===== src/rtl/unstriping_pkg.sv =====
// rtl/unstriping_pkg.sv - shared types and helpers for the N-lane unstriper
// Contents:
//   state_t     : merge FSM states (IDLE = waiting for lane 0 alignment, RUN = merging)
//   MAX_LANES   : largest supported lane count
//   lane_idx_w  : bit width needed to hold a lane index
package unstriping_pkg;

    typedef enum logic {
        IDLE = 1'b0,
        RUN  = 1'b1
    } state_t;

    localparam int MAX_LANES = 8;

    // Width of a lane index; never less than one bit.
    function automatic int lane_idx_w(input int n_lanes);
        return (n_lanes > 1) ? $clog2(n_lanes) : 1;
    endfunction

endpackage


===== src/rtl/unstriping_lane_fifo.sv =====
// rtl/unstriping_lane_fifo.sv - per-lane elastic FIFO absorbing inter-lane skew
// Ports:
//   clk, reset        : clock, synchronous active-high reset (empties the FIFO)
//   push, push_data   : write request and word
//   pop               : read request (ignored while empty)
//   head              : word at the read pointer (valid when !empty)
//   full, empty       : occupancy flags
//   count             : occupancy, 0..DEPTH
module unstriping_lane_fifo #(
    parameter int WIDTH = 32,
    parameter int DEPTH = 4
) (
    input  logic                     clk,
    input  logic                     reset,
    input  logic                     push,
    input  logic [WIDTH-1:0]         push_data,
    input  logic                     pop,
    output logic [WIDTH-1:0]         head,
    output logic                     full,
    output logic                     empty,
    output logic [$clog2(DEPTH):0]   count
);

    localparam int AW = $clog2(DEPTH);

    logic [WIDTH-1:0] r_mem [DEPTH];
    logic [AW-1:0]    r_wr_ptr;
    logic [AW-1:0]    r_rd_ptr;
    logic [AW:0]      r_count;
    logic             w_do_push;
    logic             w_do_pop;

    assign full  = (r_count == (AW+1)'(DEPTH));
    assign empty = (r_count == '0);
    assign count = r_count;
    assign head  = r_mem[r_rd_ptr];

    // A pop in the same cycle frees the slot, so a full FIFO still accepts a push.
    assign w_do_pop  = pop && !empty;
    assign w_do_push = push && (!full || w_do_pop);

    always_ff @(posedge clk) begin
        if (w_do_push) begin
            r_mem[r_wr_ptr] <= push_data;
        end
    end

    // Pointers are power-of-two sized and wrap naturally.
    always_ff @(posedge clk) begin
        if (reset) begin
            r_wr_ptr <= '0;
            r_rd_ptr <= '0;
            r_count  <= '0;
        end else begin
            if (w_do_push) begin
                r_wr_ptr <= r_wr_ptr + 1'b1;
            end
            if (w_do_pop) begin
                r_rd_ptr <= r_rd_ptr + 1'b1;
            end
            case ({w_do_push, w_do_pop})
                2'b10:   r_count <= r_count + 1'b1;
                2'b01:   r_count <= r_count - 1'b1;
                default: r_count <= r_count;
            endcase
        end
    end

endmodule


===== src/rtl/unstriping_nlane.sv =====
// rtl/unstriping_nlane.sv - merges N striped lanes back into one round-robin word stream
// Optional feature macro: UNSTRIPE_WORD_CNT_EN (adds word_count output)
// Ports:
//   clk_2f      : single clock at the output word rate
//   reset       : synchronous active-high reset, flushes all lane FIFOs
//   valid_in    : per-lane word strobe
//   lane_data   : lane i word at [i*WIDTH +: WIDTH]
//   data_out    : merged word (registered, holds when not valid)
//   valid_out   : data_out carries a new word this cycle
//   lane_full   : per-lane FIFO full flag
//   overflow    : sticky, a word was dropped on a full lane
//   ovf_lane    : lane of the first drop
//   word_count  : (UNSTRIPE_WORD_CNT_EN only) number of valid_out cycles, wrapping
module unstriping_nlane
    import unstriping_pkg::*;
#(
    parameter int N_LANES = 2,
    parameter int WIDTH   = 32,
    parameter int DEPTH   = 4
) (
    input  logic                       clk_2f,
    input  logic                       reset,
    input  logic [N_LANES-1:0]         valid_in,
    input  logic [N_LANES*WIDTH-1:0]   lane_data,
    output logic [WIDTH-1:0]           data_out,
    output logic                       valid_out,
    output logic [N_LANES-1:0]         lane_full,
    output logic                       overflow,
    output logic [$clog2(N_LANES)-1:0] ovf_lane
`ifdef UNSTRIPE_WORD_CNT_EN
    ,
    output logic [31:0]                word_count
`endif
);

    localparam int LW = lane_idx_w(N_LANES);
    localparam int CW = $clog2(DEPTH) + 1;

    state_t           r_state;
    logic [LW-1:0]    r_rd_ptr;

    logic [WIDTH-1:0] w_head  [N_LANES];
    logic [CW-1:0]    w_count [N_LANES];
    logic [N_LANES-1:0] w_push;
    logic [N_LANES-1:0] w_pop;
    logic [N_LANES-1:0] w_full;
    logic [N_LANES-1:0] w_empty;
    logic [N_LANES-1:0] w_drop;
    logic             w_any_drop;
    logic [LW-1:0]    w_first_drop;
    logic             w_emit;

    for (genvar i = 0; i < N_LANES; i++) begin : g_lane
        // Until lane 0 delivers its first word the lanes are not aligned,
        // so other lanes' words are discarded.
        assign w_push[i]    = valid_in[i] && ((r_state == RUN) || (i == 0));
        assign w_pop[i]     = (r_state == RUN) && (r_rd_ptr == LW'(i)) && !w_empty[i];
        assign w_drop[i]    = w_push[i] && w_full[i] && !w_pop[i];
        assign lane_full[i] = (w_count[i] == CW'(DEPTH));

        unstriping_lane_fifo #(
            .WIDTH (WIDTH),
            .DEPTH (DEPTH)
        ) u_fifo (
            .clk       (clk_2f),
            .reset     (reset),
            .push      (w_push[i]),
            .push_data (lane_data[i*WIDTH +: WIDTH]),
            .pop       (w_pop[i]),
            .head      (w_head[i]),
            .full      (w_full[i]),
            .empty     (w_empty[i]),
            .count     (w_count[i])
        );
    end

    // Lowest-index drop wins when several lanes overflow together.
    always_comb begin
        w_any_drop   = |w_drop;
        w_first_drop = '0;
        for (int i = N_LANES - 1; i >= 0; i--) begin
            if (w_drop[i]) begin
                w_first_drop = LW'(i);
            end
        end
    end

    // Strict round-robin: stall on an empty lane rather than skipping it.
    assign w_emit = w_pop[r_rd_ptr];

    always_ff @(posedge clk_2f) begin
        if (reset) begin
            r_state   <= IDLE;
            r_rd_ptr  <= '0;
            data_out  <= '0;
            valid_out <= 1'b0;
            overflow  <= 1'b0;
            ovf_lane  <= '0;
        end else begin
            if ((r_state == IDLE) && valid_in[0]) begin
                r_state <= RUN;
            end

            valid_out <= w_emit;
            if (w_emit) begin
                data_out <= w_head[r_rd_ptr];
                r_rd_ptr <= (r_rd_ptr == LW'(N_LANES - 1)) ? '0 : r_rd_ptr + 1'b1;
            end

            if (w_any_drop) begin
                overflow <= 1'b1;
                if (!overflow) begin
                    ovf_lane <= w_first_drop;
                end
            end
        end
    end

`ifdef UNSTRIPE_WORD_CNT_EN
    logic [31:0] r_word_count;

    always_ff @(posedge clk_2f) begin
        if (reset) begin
            r_word_count <= '0;
        end else if (valid_out) begin
            r_word_count <= r_word_count + 32'd1;
        end
    end

    assign word_count = r_word_count;
`endif

endmodule

===== config.mk =====
export PLATFORM = asap7
export DESIGN_NAME = unstriping_nlane
export DESIGN_NICKNAME = d
export VERILOG_FILES = /design/src/rtl/unstriping_pkg.sv /design/src/rtl/unstriping_lane_fifo.sv /design/src/rtl/unstriping_nlane.sv
export SDC_FILE = /design/constraint.sdc
export NUM_CORES = 1
export LEC_CHECK = 0
export ABC_AREA = 1
export BUFFER_PORTS_ARGS = -buffer_cell BUFx2_ASAP7_75t_R
export CORE_MARGIN = 3
export CORE_UTILIZATION = 55
export CORNER = TC
export CTS_CLUSTER_SIZE = 40
export DETAILED_ROUTE_END_ITERATION = 8
export GPL_ROUTABILITY_DRIVEN = 0
export PLACE_DENSITY = 0.71
export SLEW_MARGIN = 25
export SYNTH_ARGS = -nofsm -noshare
export SYNTH_HDL_FRONTEND = slang
export SYNTH_HIERARCHICAL = 1
export SYNTH_MINIMUM_KEEP_SIZE = 0
export SYNTH_SLANG_ARGS = --single-unit

===== constraint.sdc =====
# times in ps, capacitances in fF
create_clock -name clk_2f -period 412 [get_ports clk_2f]
set_input_delay 20.6 -clock clk_2f [delete_from_list [all_inputs] [get_ports clk_2f]]
set_output_delay 20.6 -clock clk_2f [all_outputs]
set_load 2 [all_outputs]

==> results.json, run 1 <==
{
  "synth_top_area_share_pct": 42.75,
  "p_comb_share_pct": 25.0,
  "outcome": "completed",
  "vias": 14782,
  "diodes": 0,
  "drtPass1Iterations": 4,
  "syn_area_sq_um": 212.2,
  "die_w_microns": 25.64,
  "vias_per_cell": 6.722,
  "irDropWorstVdd_v": 0.003184,
  "hp-class": "input port to flip-flop",
  "yosys_register_bits": 311,
  "power_density_mw_per_mm2": 11010,
  "clock_sinks": 311,
  "clock_latency_ps": 99,
  "max_stage_delay_ps": 71,
  "switchingPower_w": 0.0007645,
  "power_frac_seq_pct": 49.8,
  "fmax_mhz": 2521,
  "die-area_sq_um": 657.4,
  "post-route-util_pct": 66.28,
  "m3_length_mm": 2.051,
  "cap_violations": 0,
  "setup.worst_path.start_class": "flip-flop",
  "drcViolationCount": 0,
  "end_kind": "flip-flop",
  "fin_ws_ps": 15.37,
  "ys_warn_count": 34,
  "dr_wl_m4_microns": 411,
  "slew_viol_final": 0,
  "htree_levels": 2,
  "post-place-ws_ps": 36.40,
  "grt_start_max_net_pins": 69,
  "cts_buffers": 38,
  "syn_avg_cell_area_sq_um": 0.1315,
  "die_h_microns": 25.64,
  "grt_pass1_wl_mm": 6.884,
  "clock_power_share_pct": 25.2,
  "post-cts-setup-buffer-count": 0,
  "setup_tns_ps": 0,
  "wl_m2_mm": 1.706,
  "cts_root_buffer": "BUFx4",
  "synth_area_leaders": "DFFHQNx1, AO21x1, NOR2x1",
  "syn_to_final_growth_pct": 17.39,
  "grtUsageTotal_pct": 7.881,
  "rows": 71,
  "fp.coreArea_sq_um": 375.8,
  "ant_nets": 0,
  "dpl.cell_count": 1774,
  "cts_tree": "built",
  "final_layout_size_suffix_gt1_share_pct": 28.97,
  "crit_type": "flip-flop to flip-flop",
  "setup_viol": 0,
  "crit_fanout": 48,
  "finalHoldViolCount": 0,
  "power.share.switching_pct": 27.89,
  "synth_cell_type_count": 28,
  "cts.clk_slew.worst_paths_ps": 16,
  "relSlewSlack_pct": 28.22,
  "p_int_w": 0.001977,
  "cp_cell_sequence": "NAND2x1 -> NOR2x2 -> NOR3x2 -> OAI21x1 -> OR3x2 -> BUFx6f -> NOR2x1 -> BUFx2 -> AOI21x1 -> BUFx2",
  "grt_remaining_overflow": 0,
  "fin_cells": 2199,
  "critPathArrivalTime_ps": 480,
  "slowest_stage": "DFFHQNx1",
  "routed_wl_mm": 4.326,
  "tightest_slew_ps": 229.7,
  "synthCells": 1613,
  "fin_nets": 2102,
  "start_util_pct": 56.46,
  "p_total_w": 0.002742,
  "clockBufferDepth": 3,
  "skew_ps": 6.861,
  "hpwl_mm": 2.705,
  "period_share_pct": 96.27,
  "ios": 105,
  "wl_per_cell_microns": 1.967,
  "yosysSeqAreaShare_pct": 42.75,
  "crit_top_cell": "BUFx2",
  "min_period_ps": 396.6,
  "syn-num-nets": 1681,
  "yosys.area.top_type": "DFFHQNx1",
  "required_ps": 495,
  "leakage_nw": 219.6,
  "first_iter_violations": 255,
  "grt_pass1_vias": 13805,
  "port_buffers": 104,
  "rsz0062_at_grt": "no"
}
registers in the layout (all words and copies together) (netlist names), named ones only:
register and cells:
data_out 32, g_lane.u_fifo/count 6, g_lane.u_fifo/r_mem 256, g_lane.u_fifo/r_rd_ptr 4, g_lane.u_fifo/r_wr_ptr 4, overflow 1
ovf_lane 1, r_rd_ptr 1, r_state 1, valid_out 1
cells in the final DEF, fill, tap and decap left out, types with 5 or more instances in the layout:
master and instances:
AND3x1 7, AO21x1 387, AOI21x1 167, BUFx2 483, BUFx3 16, BUFx4 5
BUFx6f 10, BUFx8 37, DFFHQNx1 306, INVx1 97, NAND2x1 134, NOR2x1 275
OA21x2 12, OAI21x1 77, OR3x1 6
metal layers:
| metal | track usage (%) | share of wire, % | vias to the layer above |
|---|---|---|---|
| M7 | 0 | 0 | - |
| M5 | 2.193 | 3.6 | 0 |
| M3 | 15.66 | 47 | 616 |
| M2 | 18.20 | 39 | 7887 |
| M6 | 0 | 0 | 0 |
| M4 | 2.191 | 9.5 | 128 |
| M1 | - | - | 6151 |
cell type report:
type                            instances  area (sq um)
Clock buffer                           63         8.719
Fill cell                            2037         126.7
Inverter                              101         4.520
Multi-Input combinational cell       1087         103.5
Sequential cell                       311         90.78
Tap cell                              142         4.141
Timing Repair Buffer                  495         37.41
synth_stat cells, drive strengths merged:
library cell / n
AND2: 4
AND3: 7
AND4: 1
AO21: 387
AOI21: 167
BUF: 114
DFFHQN: 311
INV: 101
NAND2: 136
NAND3: 2
NOR2: 279
NOR3: 2
OA21: 12
OAI21: 77
OR2: 1
OR3: 7
OR4: 1
XOR2: 4
critical path, delay by kind of cell (launching register included):
kind / cells / cell delay, ps
AOI/OAI and AO/OA: 2 / 45
buffers and inverters: 3 / 81
DFF: 1 / 71
and+or+nand+nor: 5 / 132
stage by stage:
| step | hold slack, ps | area [sq um] |
|---|---|---|
| detailed placement | 50.93 | 213.8 |
| CTS | 2.996 | 248.9 |
| finish | 10.72 | 249.1 |
| global route | 1.395 | 249.1 |
| floorplan | 15.31 | 212.2 |
| global placement | 51.09 | 213.8 |
repair_timing:
item | 4_1_cts | 5_1_grt
setup endpoints to repair | 0 | 12
hold buffers | 362 | 0
endpoints found under the hold margin | 281 | 0
gates resized for setup | 0 | 5
path summary, 6_finish.rpt:
check                                           from  slack (ps)                                       to  depth (start not counted)
max           g_lane[1].u_fifo/count[1]$_SDFFE_PP0P_          15   g_lane[1].u_fifo/r_mem[3][8]$_DFFE_PP_                         10
min                                      valid_in[0]          11                     r_state$_SDFFE_PP0P_                          5
max reg2reg   g_lane[1].u_fifo/count[1]$_SDFFE_PP0P_          15   g_lane[1].u_fifo/r_mem[3][8]$_DFFE_PP_                         10
min reg2reg  g_lane[1].u_fifo/r_mem[3][16]$_DFFE_PP_          52  g_lane[1].u_fifo/r_mem[3][16]$_DFFE_PP_                          1
power groups by stage:
stage | sequential [W] | combinational [W] | clock [W]
global placement | 0.00139 | 0.000587 | 0
finish | 0.00136 | 0.000685 | 0.000692
detailed placement | 0.00139 | 0.000595 | 0
global route | 0.00138 | 0.000723 | 0.000731
CTS | 0.00136 | 0.000683 | 0.000699
floorplan | 0.00138 | 0.000532 | 0
cell families (layout without fill, tap and decap cells):
group | after synthesis | after routing | synth area share [%]
and+or+nand+nor | 440 | 440 | 18.53
AOI/OAI and AO/OA | 643 | 643 | 29.95
DFF | 311 | 311 | 42.75
xor gates and xnor gates | 4 | 4 | 0.3024
buffers and inverters | 215 | 659 | 8.474
Power figures use the tool's default switching activity.
==> run 2, diff against run 1 <==
--- a/config.mk
+++ b/config.mk
@@ -6,7 +6,7 @@
 export NUM_CORES = 1
 export LEC_CHECK = 0
 export ABC_AREA = 1
-export BUFFER_PORTS_ARGS = -buffer_cell BUFx2_ASAP7_75t_R
+export BUFFER_PORTS_ARGS = -buffer_cell BUFx4_ASAP7_75t_R
 export CORE_MARGIN = 3
 export CORE_UTILIZATION = 55
 export CORNER = TC
==> run 2 against run 1 <==
Effect of this change:
- worst hold slack lost 5.8 ps
- design area shrank 0.77%
- critical path depth is the same
- clock-buffer cell count grew 4
- largest power group unchanged
==> results.json, run 2 (synthesis gave the netlist of run 1 again) <==
{
  "clock_power_share_pct": 26.4,
  "grt_remaining_overflow": 0,
  "finalHoldViolCount": 0,
  "register_area_sq_um": 90.78,
  "rsz0062_at_grt": "no",
  "relSlewSlack_pct": 43.05,
  "leakage_nw": 221.0,
  "critPathArrivalTime_ps": 485,
  "crit_top_cell": "NOR2x1",
  "grtUsageTotal_pct": 7.728,
  "fin_nets": 2022,
  "final_cell_mix": "AO21x1, DFFHQNx1, BUFx2, NOR2x1, AOI21x1",
  "min_period_ps": 396.6,
  "power.share.switching_pct": 27.76,
  "start_util_pct": 56.46,
  "nFillCells": 2003,
  "port_buffers": 104,
  "cts_root_buffer": "BUFx4",
  "largest_reg_flops": 256,
  "clock_latency_ps": 100,
  "diodes": 0,
  "setup.worst_path.start_class": "flip-flop",
  "crit_buf_inv": 2,
  "die-area_sq_um": 657.4,
  "p_total_w": 0.002770,
  "vias": 14434,
  "dr_wl_m4_microns": 397,
  "vias_per_cell": 6.799,
  "post-place-ws_ps": -2.890,
  "drcViolationCount": 0,
  "cts.clk_slew.worst_paths_ps": 15,
  "fp.coreArea_sq_um": 375.8,
  "grt_use_m3_pct": 14.96,
  "cp_top_family": "simple AND/OR/NAND/NOR gates",
  "cp_cell_sequence": "NAND2x2 -> NOR2x1 -> NOR3x1 -> BUFx4 -> OAI21x1 -> INVx1 -> XOR2x2 -> NAND2x1 -> AND2x2 -> NOR2x1",
  "m4_usage_pct": 2.067,
  "hpwl_mm": 2.709,
  "period_share_pct": 96.26,
  "top_usage_layer": "M2",
  "multiInputGateArea_sq_um": 103.5,
  "crit_type": "flip-flop to flip-flop",
  "first_iter_violations": 252,
  "p_comb_share_pct": 24.4,
  "power_frac_seq_pct": 49.2,
  "hp-class": "input port to flip-flop",
  "final_common_cell": "AO21x1",
  "outcome": "completed",
  "slowest_stage": "DFFHQNx2",
  "max_stage_delay_ps": 76,
  "cts_buffers": 39,
  "cap_violations": 0,
  "rows": 71,
  "htree_levels": 2,
  "power_density_mw_per_mm2": 11210,
  "skew_ps": 6.468,
  "gr-usage-m2_pct": 18.28,
  "ant_nets": 0,
  "p_int_w": 0.002001,
  "syn_to_final_growth_pct": 16.49,
  "clockBufferDepth": 3,
  "clock_sinks": 311,
  "top_register": "g_lane.u_fifo/r_mem",
  "drtPass1Iterations": 4,
  "grt_start_max_net_pins": 69,
  "grt_pass1_vias": 13442,
  "end_kind": "flip-flop",
  "final_layout_size_suffix_gt1_share_pct": 26.25,
  "fmax_mhz": 2522,
  "irDropWorstVdd_v": 0.003691,
  "tightest_slew_ps": 182.2,
  "routed_wl_mm": 4.216,
  "setup_viol": 0,
  "grt_pass1_wl_mm": 6.702,
  "ios": 105,
  "die_h_microns": 25.64,
  "slew_viol_final": 0,
  "fin_ws_ps": 15.41,
  "m3_length_mm": 1.963,
  "wl_per_cell_microns": 1.986,
  "required_ps": 500,
  "die_w_microns": 25.64,
  "wl_m2_mm": 1.683,
  "switchingPower_w": 0.0007689,
  "crit_fanout": 34,
  "cts_tree": "built"
}
run 2: cell types whose count changed in the layout (fill, tap and decap cells not counted), sizes merged:
cell | previous run | this run
BUF | 558 | 481
CKINVDC | 0 | 1
run 2: final cells by class:
class / instances / area share, %
multi-input combinational: 1087 / 41.87
clock inverter: 1 / 0.1416
inverter: 101 / 1.829
clock buffer: 67 / 3.770
sequential: 311 / 36.73
timing repair buffer: 414 / 13.98
tap: 142 / 1.675
run 2: worst register-to-register path, stage by stage (launching register included):
cell      delay [ps]
DFFHQNx2          76
NAND2x2           31
NOR2x1            27
NOR3x1            21
BUFx4             64
OAI21x1           53
INVx1             31
XOR2x2            35
NAND2x1           15
AND2x2            23
NOR2x1            10
run 2: final timing paths:
kind | end | from | slack [ps] | depth (start not counted)
min reg2reg | g_lane[1].u_fifo/r_mem[3][17]$_DFFE_PP_ | g_lane[1].u_fifo/r_mem[3][17]$_DFFE_PP_ | 52 | 1
max | g_lane[0].u_fifo/count[2]$_SDFFE_PP0P_ | g_lane[0].u_fifo/count[1]$_SDFFE_PP0P_ | 15 | 10
max reg2reg | g_lane[0].u_fifo/count[2]$_SDFFE_PP0P_ | g_lane[0].u_fifo/count[1]$_SDFFE_PP0P_ | 15 | 10
min | ovf_lane$_SDFFE_PP0P_ | valid_in[1] | 5 | 6
run 2: layer usage:
layer / vias up / part of all wire (%)
M2: 7691 / 40
M3: 618 / 47
M4: 128 / 9.4
M6: 0 / 0
M7: - / 0
M1: 5995 / -
M5: 2 / 4.1
run 2: what timing repair did:
action                     in CTS  in global routing
setup endpoints to repair       0                  6
resized for setup               0                  3
hold endpoints to repair      299                  7
hold buffers                  274                  5
setup buffers                   0                  1
run 2: metrics by stage:
step / utilization, % / TNS, ps / instances / area (sq um) / hold WS (ps)
after floorplan: - / 0 / 1613 / 212.2 / 15.31
after global placement: 57.75 / 0 / 1775 / 217.0 / 51.70
after detailed placement: 57.75 / -2.890 / 1775 / 217.0 / 52.08
after CTS: 65.64 / 0 / 2117 / 246.7 / 0.01189
after global routing: 65.77 / 0 / 2123 / 247.1 / 0.1011
final: 65.77 / 0 / 2123 / 247.1 / 4.902
run 2: power groups by stage:
stage               Sequential (W)  Combinational (W)  Clock, W
detailed placement         0.00139           0.000606         0
global route               0.00137           0.000715  0.000769
floorplan                  0.00138           0.000532         0
finish                     0.00136           0.000677  0.000730
global placement           0.00139           0.000599         0
CTS                        0.00136           0.000678  0.000738
==> run 3, diff against run 2 <==
--- a/config.mk
+++ b/config.mk
@@ -20,3 +20,4 @@
 export SYNTH_HIERARCHICAL = 1
 export SYNTH_MINIMUM_KEEP_SIZE = 0
 export SYNTH_SLANG_ARGS = --single-unit
+export TNS_END_PERCENT = 1
==> constraint.sdc (replaced) <==
# times in ps, capacitances in fF
create_clock -name clk_2f -period 450 [get_ports clk_2f]
set_input_delay 22.5 -clock clk_2f [delete_from_list [all_inputs] [get_ports clk_2f]]
set_output_delay 22.5 -clock clk_2f [all_outputs]
set_load 2 [all_outputs]
==> run 3 against run 2 <==
Effect of this change:
- flip-flop and latch count unchanged
- setup slack better by 31 ps
- critical path depth is 1 higher
- core utilization is 0.46 points lower
- combinational power shrank 9.3%
- sequential power down 8%
- non-clock buffer count down 16
==> results.json, run 3 (synthesis gave the netlist of run 1 again) <==
{
  "skew_ps": 7.033,
  "finalHoldViolCount": 0,
  "htree_levels": 2,
  "final_cell_mix": "AO21x1, DFFHQNx1, BUFx2, NOR2x1, AOI21x1",
  "slowest_stage": "DFFHQNx1",
  "fmax_mhz": 2476,
  "outcome": "completed",
  "clock_latency_ps": 99,
  "cts_tree": "built",
  "placed_area_sq_um": 216.7,
  "grt_pass1_wl_mm": 6.710,
  "fin_area_sq_um": 245.4,
  "irDropWorstVdd_v": 0.003949,
  "die_h_microns": 25.64,
  "worstSetupStartpoint": "g_lane[0].u_fifo/count[1]$_SDFFE_PP0P_",
  "cts_root_buffer": "BUFx4",
  "cap_violations": 0,
  "grt_start_max_net_pins": 65,
  "ant_nets": 0,
  "setup.worst_path.start_class": "flip-flop",
  "r2r_slack_ps": 46,
  "r2r_cells": 11,
  "period_share_pct": 89.77,
  "die_w_microns": 25.64,
  "grt_remaining_overflow": 0,
  "cts.clk_slew.worst_paths_ps": 15,
  "routed_wl_mm": 4.213,
  "holdPathStages": 6,
  "setup_tns_ps": 0,
  "largest_reg_flops": 256,
  "rr_endpoint": "g_lane[0].u_fifo/r_mem[1][11]$_DFFE_PP_",
  "rows": 71,
  "max_stage_delay_ps": 74,
  "reg2reg_from": "g_lane[0].u_fifo/count[1]$_SDFFE_PP0P_",
  "cp_cell_sequence": "NAND2x2 -> NOR2x1 -> NOR3x1 -> INVx1 -> AOI21x1 -> NAND2x2 -> NOR2x2 -> BUFx6f -> NOR2x1 -> AO21x1 -> BUFx2",
  "drtPass1Iterations": 4,
  "final_common_cell": "AO21x1",
  "min_to": "ovf_lane$_SDFFE_PP0P_",
  "cts_buffers": 39,
  "diodes": 0,
  "rsz0062_at_grt": "no",
  "leakage_nw": 218.8,
  "crit_type": "flip-flop to flip-flop",
  "start_util_pct": 56.46,
  "setup_viol": 0,
  "top_register": "g_lane.u_fifo/r_mem",
  "clock_sinks": 311,
  "crit_fanout": 26,
  "port_buffers": 104,
  "slew_viol_final": 0,
  "drcViolationCount": 0,
  "power_density_mw_per_mm2": 10290,
  "syn_to_final_growth_pct": 15.68,
  "first_iter_violations": 191,
  "post-route-util_pct": 65.31,
  "min_period_ps": 403.9,
  "end_kind": "flip-flop",
  "die-area_sq_um": 657.4,
  "tightest_slew_ps": 188.6,
  "relSlewSlack_pct": 41.05,
  "ios": 105,
  "vias_per_cell": 6.800,
  "required_ps": 541,
  "vias": 14320,
  "fin_nets": 2006,
  "hpwl_mm": 2.733,
  "crit_buf_inv": 3,
  "hp-start": "valid_in[1]",
  "grtUsageTotal_pct": 7.696,
  "wl_per_cell_microns": 2.000,
  "clockBufferDepth": 3,
  "critPathArrivalTime_ps": 495,
  "nFillCells": 2006,
  "cp_top_family": "simple AND/OR/NAND/NOR gates",
  "fp.coreArea_sq_um": 375.8,
  "final_layout_size_suffix_gt1_share_pct": 25.51,
  "grt_pass1_vias": 13483,
  "hp-class": "input port to flip-flop"
}
[run 3: timing repair]
item	4_1_cts	5_1_grt
setup buffers	0	0
gates resized for setup	0	0
hold buffers	265	1
endpoints found under the hold margin	298	1
[run 3: layer usage]
layer  GRT usage, %  routed length, microns  vias up  share of wire [%]
M1                -                       -     5962                  -
M2            17.95                    1663     7672                 39
M3            15.15                    1983      550                 47
M4            2.102                     403      136                9.6
M5            2.181                     163        0                3.9
M6                0                       0        0                  0
M7                0                       0        -                  0
[run 3: layout make-up]
type	count	area, sq um	area share [%]
tap	142	4.141	1.687
sequential	311	90.75	36.98
multi-input combinational	1087	103.5	42.17
clock buffer	67	9.317	3.796
inverter	101	4.520	1.842
timing repair buffer	398	33.21	13.53
[run 3: tightest hold or removal path, stage by stage]
cell and delay, ps:
BUFx2 15, BUFx4 25, NAND2x1 15, NOR2x1 17, AOI21x1 14, NOR2x1 10
[run 3: how the worst max path moves through the flow]
stage,end,slack (ps),depth (start not counted)
after global routing,g_lane[0].u_fifo/r_mem[1][11]$_DFFE_PP_,31,11
after CTS,g_lane[0].u_fifo/r_mem[1][11]$_DFFE_PP_,50,11
after detailed placement,flip-flop,57,9
after floorplan,g_lane[0].u_fifo/r_mem[3][22]$_DFFE_PP_,57,11
after global placement,g_lane[1].u_fifo/count[2]$_SDFFE_PP0P_,63,10
final,g_lane[0].u_fifo/r_mem[1][11]$_DFFE_PP_,46,11
[run 3: report_power, final]
group          internal (W)  switching (W)
logic              0.000328       0.000286
clock network      0.000376       0.000287
registers           0.00113       0.000123
[run 3: metrics by stage]
step	setup slack [ps]	cells	hold WS [ps]	power (W)
after floorplan	57.34	1613	17.21	0.001747
after global placement	63.17	1773	51.76	0.001820
after detailed placement	57.24	1773	52.21	0.001827
after CTS	49.99	2105	1.042	0.002533
after global routing	30.88	2106	0.5244	0.002606
final	46.06	2106	7.543	0.002526
